`src/rtl/aes_128_key_expand.sv`:
```
// AES-128 key schedule: expands a cipher key into round keys 0..10 and streams each one as two 64-bit halves.
// Build option AES_KEYEXP_WR_GAP_EN inserts an idle cycle between the two halves of every round key.
module aes_128_key_expand #(
    parameter int NR       = 10,
    parameter bit HI_FIRST = 1'b1
) (
    input  logic         clk,
    input  logic         kill,
    input  logic [127:0] key_in,
    input  logic         key_load,
    output logic         busy,
    output logic         done,
    output logic         en_wr,
    output logic [63:0]  key_round_wr
);

    localparam logic [3:0] LAST_RND = 4'(NR);

    typedef enum logic [2:0] {IDLE, WR_A, GAP, WR_B, CALC, DONE} state_t;

    state_t       state, state_nxt;
    logic [127:0] rk, rk_next;
    logic [3:0]   rnd;
    logic         load_acc, step_key;

    function automatic logic [7:0] xtime(input logic [7:0] a);
        return {a[6:0], 1'b0} ^ (a[7] ? 8'h1b : 8'h00);
    endfunction

    function automatic logic [7:0] gf_mul(input logic [7:0] a, input logic [7:0] b);
        logic [7:0] p, s;
        p = 8'h00;
        s = a;
        for (int i = 0; i < 8; i++) begin
            if (b[i]) p = p ^ s;
            s = xtime(s);
        end
        return p;
    endfunction

    // Inversion through the GF(2^4) subfield: a^-1 = a^16 * (a^17)^-1, where a^17 lies in GF(2^4)
    // and its inverse there is (a^17)^14. Zero maps to zero.
    function automatic logic [7:0] gf_inv(input logic [7:0] a);
        logic [7:0] a2, a4, a8, a16, n, n2, n4, n8, n14;
        a2  = gf_mul(a, a);
        a4  = gf_mul(a2, a2);
        a8  = gf_mul(a4, a4);
        a16 = gf_mul(a8, a8);
        n   = gf_mul(a16, a);
        n2  = gf_mul(n, n);
        n4  = gf_mul(n2, n2);
        n8  = gf_mul(n4, n4);
        n14 = gf_mul(gf_mul(n8, n4), n2);
        return gf_mul(a16, n14);
    endfunction

    function automatic logic [7:0] sbox(input logic [7:0] a);
        logic [7:0] b;
        b = gf_inv(a);
        return b ^ {b[6:0], b[7]} ^ {b[5:0], b[7:6]} ^ {b[4:0], b[7:5]} ^ {b[3:0], b[7:4]} ^ 8'h63;
    endfunction

    function automatic logic [7:0] rcon(input logic [3:0] idx);
        case (idx)
            4'd1:    return 8'h01;
            4'd2:    return 8'h02;
            4'd3:    return 8'h04;
            4'd4:    return 8'h08;
            4'd5:    return 8'h10;
            4'd6:    return 8'h20;
            4'd7:    return 8'h40;
            4'd8:    return 8'h80;
            4'd9:    return 8'h1b;
            4'd10:   return 8'h36;
            default: return 8'h00;
        endcase
    endfunction

    function automatic logic [127:0] key_step(input logic [127:0] k, input logic [3:0] r);
        logic [31:0] w0, w1, w2, w3, rot, t, n0, n1, n2, n3;
        {w0, w1, w2, w3} = k;
        rot = {w3[23:0], w3[31:24]};
        t   = {sbox(rot[31:24]), sbox(rot[23:16]), sbox(rot[15:8]), sbox(rot[7:0])}
              ^ {rcon(r + 4'd1), 24'h0};
        n0  = w0 ^ t;
        n1  = n0 ^ w1;
        n2  = n1 ^ w2;
        n3  = n2 ^ w3;
        return {n0, n1, n2, n3};
    endfunction

    assign rk_next = key_step(rk, rnd);

    always_ff @(posedge clk) begin
        if (kill) begin
            state <= IDLE;
            rnd   <= 4'd0;
            rk    <= 128'h0;
        end else begin
            state <= state_nxt;
            if (load_acc) begin
                rk  <= key_in;
                rnd <= 4'd0;
            end else if (step_key) begin
                rk  <= rk_next;
                rnd <= rnd + 4'd1;
            end
        end
    end

    // The last round skips CALC so done follows the final write directly.
    always_comb begin
        state_nxt    = state;
        load_acc     = 1'b0;
        step_key     = 1'b0;
        en_wr        = 1'b0;
        done         = 1'b0;
        key_round_wr = 64'h0;
        case (state)
            IDLE: begin
                if (key_load) begin
                    load_acc  = 1'b1;
                    state_nxt = WR_A;
                end
            end
            WR_A: begin
                en_wr        = 1'b1;
                key_round_wr = HI_FIRST ? rk[127:64] : rk[63:0];
`ifdef AES_KEYEXP_WR_GAP_EN
                state_nxt    = GAP;
`else
                state_nxt    = WR_B;
`endif
            end
            GAP:  state_nxt = WR_B;
            WR_B: begin
                en_wr        = 1'b1;
                key_round_wr = HI_FIRST ? rk[63:0] : rk[127:64];
                state_nxt    = (rnd == LAST_RND) ? DONE : CALC;
            end
            CALC: begin
                if (rnd < LAST_RND) begin
                    step_key  = 1'b1;
                    state_nxt = WR_A;
                end else begin
                    state_nxt = DONE;
                end
            end
            DONE: begin
                done      = 1'b1;
                state_nxt = IDLE;
            end
            default: state_nxt = IDLE;
        endcase
    end

    assign busy = (state != IDLE);

endmodule

```
`config.mk`:
```
export PLATFORM = asap7
export DESIGN_NAME = aes_128_key_expand
export DESIGN_NICKNAME = d
export VERILOG_FILES = /design/src/rtl/aes_128_key_expand.sv
export SDC_FILE = /design/constraint.sdc
export NUM_CORES = 2
export LEC_CHECK = 0
export BUFFER_PORTS_ARGS = -buffer_cell BUFx2_ASAP7_75t_R
export CORE_ASPECT_RATIO = 0.75
export CORE_MARGIN = 2
export CORE_UTILIZATION = 44
export CORNER = TC
export CTS_CLUSTER_DIAMETER = 5
export DETAILED_ROUTE_END_ITERATION = 10
export GPL_ROUTABILITY_DRIVEN = 0
export PLACE_DENSITY = 0.62
export REMOVE_ABC_BUFFERS = 1
export SLEW_MARGIN = 20
export SYNTH_ARGS = -nofsm -noshare
export SYNTH_HDL_FRONTEND = slang
export SYNTH_SLANG_ARGS = --single-unit
```
`constraint.sdc`:
```
# times in ps, capacitances in fF
create_clock -name clk -period 1620 [get_ports clk]
set_input_delay 243 -clock clk [delete_from_list [all_inputs] [get_ports clk]]
set_output_delay 243 -clock clk [all_outputs]
set_load 2 [all_outputs]
```
# Word-level counts from Yosys, hierarchy flattened
# Memories as Yosys holds them, arrays and structs flattened.
# Cells that the tools add are included.
op_classes:
  add_sub_neg: 1
  order_cmp: 1
  n_eq_ne: 7
  muxes: 645
  bitwise: 613
  reduce_logical: 6
op_table:
  columns: ["operator", "count"]
  rows:
  - ["$mux W8", 352]
  - ["$xor A8 B8 Y8", 324]
  - ["$xor A8 B5 Y8", 280]
  - ["$mux W5", 280]
  - ["$mux W128", 2]
  - ["$xor A32 B32 Y32", 5]
  - ["$pmux W64 S2", 1]
  - ["$not A4 Y4", 4]
  - ["$pmux W3 S4", 1]
  - ["$mux W1", 7]
  - ["$eq A3 B2 Y1 const B", 2]
  - ["$eq A3 B3 Y1 const B", 2]
  - ["$mux W3", 2]
  - ["$reduce_or A2 Y1", 3]
  - ["$add A4 B1 Y4 const B", 1]
  - ["$eq A4 B4 Y1 const B", 1]
  - ["$lt A4 B4 Y1 const B", 1]
  - ["$eq A3 B1 Y1 const B", 1]
  - ["$logic_not A3 Y1", 1]
  - ["$reduce_bool A3 Y1", 1]
  - ["$ne A2 B2 Y1 const B", 1]
  - ["$reduce_bool A2 Y1", 1]
totals:
  regBits: 135
  rom_bits: 128
  n_memories: 1
memory_table:
  columns: ["memory", "depth", "width", "rd", "rd_ports_with_merged_regs", "write_ports", "line", "source"]
  rows:
  - ["(no name shown)", 16, 8, 1, 0, 0, "64", "case (idx)"]

# Longest topological paths before layout
depth:
  ltp_word: 187
  mapped_depth: 40
  ltp_nobuf: 35

# Worst setup path after synthesis
# No wires, ideal clock.
synth_timing:
  path_kind: "reg-to-reg"
  start: "register rk[5]"
  end: "register rk[13]"
  arrival_ps: 1229.9
  slack_ps: 370.2
  stages_incl_launch_ff: 38
  n_path_buf: 2
  path_cell_list: "DFFHQNx1 > XNOR2x2 > XNOR2x2 > BUFx2 > AOI211x1 > OR3x1 > AO21x1 > AND3x2 > XNOR2x1 > OR3x1 > OA211x2 > OR2x2 > XNOR2x1 > XNOR2x1 > XNOR2x1 > XNOR2x1 > OA211x2 > OR3x1 > [2 not listed] > AO21x2 > OA211x2 > AO221x1 > XOR2x2 > NAND2x2 > OA22x2 > AND2x2 > OA211x2 > OR3x2 > AO21x2 > OA211x2 > OR3x1 > AND2x2 > XNOR2x1 > XNOR2x1 > XNOR2x1 > AND3x1 > OA31x2"
synth_between:
  elab_chain_cells: 181
  word_cells_on_any_way: 312
  cone_classes: "155 x mux; 157 x bitwise"
synth_lines:
  columns: ["element", "line", "source"]
  rows:
  - ["start, declared", "22", "logic [127:0] rk, rk_next;"]
  - ["start signal, assigned", "102", "rk <= key_in;"]
  - ["start signal, assigned", "105", "rk <= rk_next;"]
  - ["$xor A8 B5 Y8", "27", "return {a[6:0], 1'b0} ^ (a[7] ? 8'h1b : 8'h00);"]
  - ["$xor A8 B8 Y8", "35", "if (b[i]) p = p ^ s;"]
  - ["$mux W8", "35", null]
  - ["$xor A8 B8 Y8", "35", null]
  - ["$mux W8", "35", null]
  - ["$xor A8 B8 Y8", "35", null]
  - ["$mux W8", "35", null]
  - ["$xor A8 B8 Y8", "35", null]
  - ["[165 not listed]", null, null]
  - ["$not A4 Y4 (no source line) (*)", null, null]
  - ["$xor A32 B32 Y32 (*)", "84", "^ {rcon(r + 4'd1), 24'h0};"]
  - ["$xor A32 B32 Y32 (*)", "85", "n0 = w0 ^ t;"]
  - ["$xor A32 B32 Y32 (*)", "86", "n1 = n0 ^ w1;"]
  - ["$xor A32 B32 Y32 (*)", "87", "n2 = n1 ^ w2;"]
  - ["$xor A32 B32 Y32 (*)", "88", "n3 = n2 ^ w3;"]
  - ["$mux W128 (*)", "104", "end else if (step_key) begin"]
  - ["$mux W128 (*)", "101", "if (load_acc) begin"]
# Every way passes the cells marked *; elsewhere a longest branch is shown, timed or not. The select of a mux whose other input is x is not followed.
# A chain may end at the register's enable or synchronous reset.

# Worst setup path after layout
layout_timing:
  start: "register rk[20]"
  end: "register rk[25]"
layout_between:
  elab_chain_cells: 180
  word_cells_on_any_way: 311
  cone_classes: "154 x mux; 157 x bitwise"
layout_lines:
  columns: ["element", "line"]
  rows:
  - ["$xor A8 B5 Y8 / $mux W8 (equally long branches)", "27, 35"]
  - ["$xor A8 B8 Y8 / $xor A8 B5 Y8 (equally long branches)", "35, 27"]
  - ["$mux W8 / $xor A8 B8 Y8 (equally long branches)", "35"]
  - ["$xor A8 B8 Y8 / $mux W8 (equally long branches)", "35"]
  - ["$mux W8 / $xor A8 B8 Y8 (equally long branches)", "35"]
  - ["$xor A8 B8 Y8 / $mux W8 (equally long branches)", "35"]
  - ["$mux W8 / $xor A8 B8 Y8 (equally long branches)", "35"]
  - ["$xor A8 B8 Y8 / $mux W8 (equally long branches)", "35"]
  - ["[164 not listed]", null]
  - ["$not A4 Y4 (no source line) (*)", null]
  - ["$xor A32 B32 Y32 (*)", "84"]
  - ["$xor A32 B32 Y32 (*)", "85"]
  - ["$xor A32 B32 Y32 (*)", "86"]
  - ["$xor A32 B32 Y32 (*)", "87"]
  - ["$xor A32 B32 Y32 (*)", "88"]
  - ["$mux W128 (*)", "104"]
  - ["$mux W128 (*)", "101"]
# Marks and branches as above.

==> impl_metrics.toml <==
[sta]
fin_crit_ps = 1503
period_share_pct = 92.8
hold_viol = 0
slew_viol_final = 0
worstMarginPinSlew_ps = 240
holdWs_ps = 60.6
slew_headroom_pct = 24.9
fin_setup_tns_ps = 0
setup_viol_count_final = 0
rsz0062_at_grt = "false"
fmax_ghz = 0.666
fin_skew_ps = 10.3

[synth]
async_reset_ff_share_pct = 0
ys_seq_area_share_pct = 8.67
ys.flop_type = "DFFHQNx1"
synth_area_sq_um = 454
ys_types = 52
yosys_warnings = 1
syn-instance-count = 3782
syn_avg_cell_area_sq_um = 0.120
ys_seq_elements = 135

[setup_path]
crit_type = "reg -> reg"
worstSetupStartpointType = "register"
setup.worst_path.end_class = "register"
critical-path-top-delay-family = "XOR/XNOR gates"
critPathMaxStageDelay_ps = 107
cp.arrival_ps = 1572
path_buf_inv = 1
critPathRequiredTime_ps = 1690
cp_max_fo = 22
critPathSlowestCell = "DFFHQNx1"
crit_top_cell = "XNOR2x2"

[clock_network]
cts_hold_buffers = 0
cts_setup_buffers = 0
root_buffer = "BUFx8"
cts_tree = "built"
cts.sinks = 135
post_cts_resized = 0
h-tree-depth = 4
cts.path.max_buffers = 2
clk-insertion-delay-late_ps = 86
cts_made_buffers = 17
path_clk_slew_ps = 14

[routing]
totalWireLength_microns = 12400
dr.first_iter.drc_count = 807
ant_nets = 0
wl_per_cell_microns = 3.05
dr.pass1.iters = 6
vias = 35800
via_per_inst = 8.77
drc_errors = 0

[layout]
diodes = 0
final_cell_mix = "693 x XNOR2x2, 298 x AND2x2, 265 x AO21x1"
area_delta_synth_final_pct = 3.69
layout-drive-gt1-share_pct = 51.2
final_common_cell = "XNOR2x2"
nets = 3944
final_util_pct = 46.2
stdcell_count = 4082

[die]
dieArea_sq_mm = 0.00131
num_rows = 102
ios = 198
coreArea_sq_mm = 0.00102
dieHeight_microns = 31.8
die_w_microns = 41.1
initial_core_util_pct = 44.5

[grt]
grt_use_total_pct = 10.9
grt_max_degree = 73
grt_pass1_wl_microns = 18100
grt_pass1_vias = 30500
gr-total-overflow = 0

[placement]
dp_cells = 4048
io_buffer_count = 197
dp_hpwl_microns = 9320

[outcome]
outcome = "finished, final reports clean"

[min_path]
hold_class = "reg -> reg"

[flow_run]
drv_cap = 0
kinds of logic after synthesis:
| logic type | Yosys count | synth area share, % |
|---|---|---|
| and+or+nand+nor | 1252 | 25.5 |
| AOI/OAI and AO/OA | 1068 | 27.6 |
| xor gates and xnor gates | 907 | 32.3 |
| buffers and inverters | 419 | 5.88 |
| DFF | 135 | 8.67 |
| adders and majority gates | 1 | 0.0289 |
final timing paths:
path | from | end | slack [ps] | depth (start not counted)
worst max-delay path | rk[20] | rk[25] | 117 | 35
worst min-delay path | state[2] | state[1] | 61 | 1
worst max register to register | rk[20] | rk[25] | 117 | 35
worst min register to register | state[2] | state[1] | 61 | 1
sequential cells by signal, indices dropped and copies added (netlist names):
| name | count |
|---|---|
| rnd | 4 |
| state | 3 |
| rk | 128 |
cell type report:
| cell class | instances | area, sq um |
|---|---|---|
| flip-flops and latches | 135 | 39.4 |
| well taps | 256 | 7.46 |
| repair buffers | 248 | 19.5 |
| inverters | 183 | 8.14 |
| clock buffers | 18 | 5.51 |
| clock inverters | 14 | 2.84 |
| fillers | 5331 | 549 |
| multi-input cells | 3228 | 388 |
worst reg2reg max path, delay by kind of cell, from the launching register on:
kind / cells / stage delay, ps
buffers and inverters: 1 / 87
xor gates and xnor gates: 13 / 501
AOI/OAI and AO/OA: 9 / 412
DFF: 1 / 107
and+or+nand+nor: 12 / 382
layer usage:
layer  up-vias  wire [microns]  global-route usage [%]
M3        2213            5940                    21.9
M2       20200            5050                    26.7
M6           0               0                       0
M5           2             409                    2.21
M1       13100               -                       -
M7           -               0                       0
M4         307            1050                    1.77
stage by stage:
stage / cell area, sq um / setup slack [ps]
floorplan: 436 / 177
finish: 471 / 117
detailed placement: 462 / 132
global placement: 462 / 141
global route: 471 / 82.6
CTS: 470 / 135
cells in the mapped netlist (all sizes together), types with 55 or more instances:
library cell | n | share of area, %
XNOR2 | 766 | 27
AND2 | 303 | 5.9
AO21 | 271 | 5.2
NAND2 | 262 | 5.1
BUF | 236 | 4.1
NOR2 | 208 | 4.0
OA21 | 200 | 4.5
INV | 183 | 1.8
OA211 | 176 | 4.5
AND3 | 144 | 2.8
OR3 | 141 | 2.7
XOR2 | 141 | 5.0
DFFHQN | 135 | 8.7
AO32 | 85 | 2.2
OAI21 | 70 | 1.8
OR2 | 66 | 1.3
AOI21 | 59 | 1.5
AO221 | 55 | 1.8
Power is not shown: default switching activity piles up to over one toggle a cycle in this logic, so the estimate is an artifact.
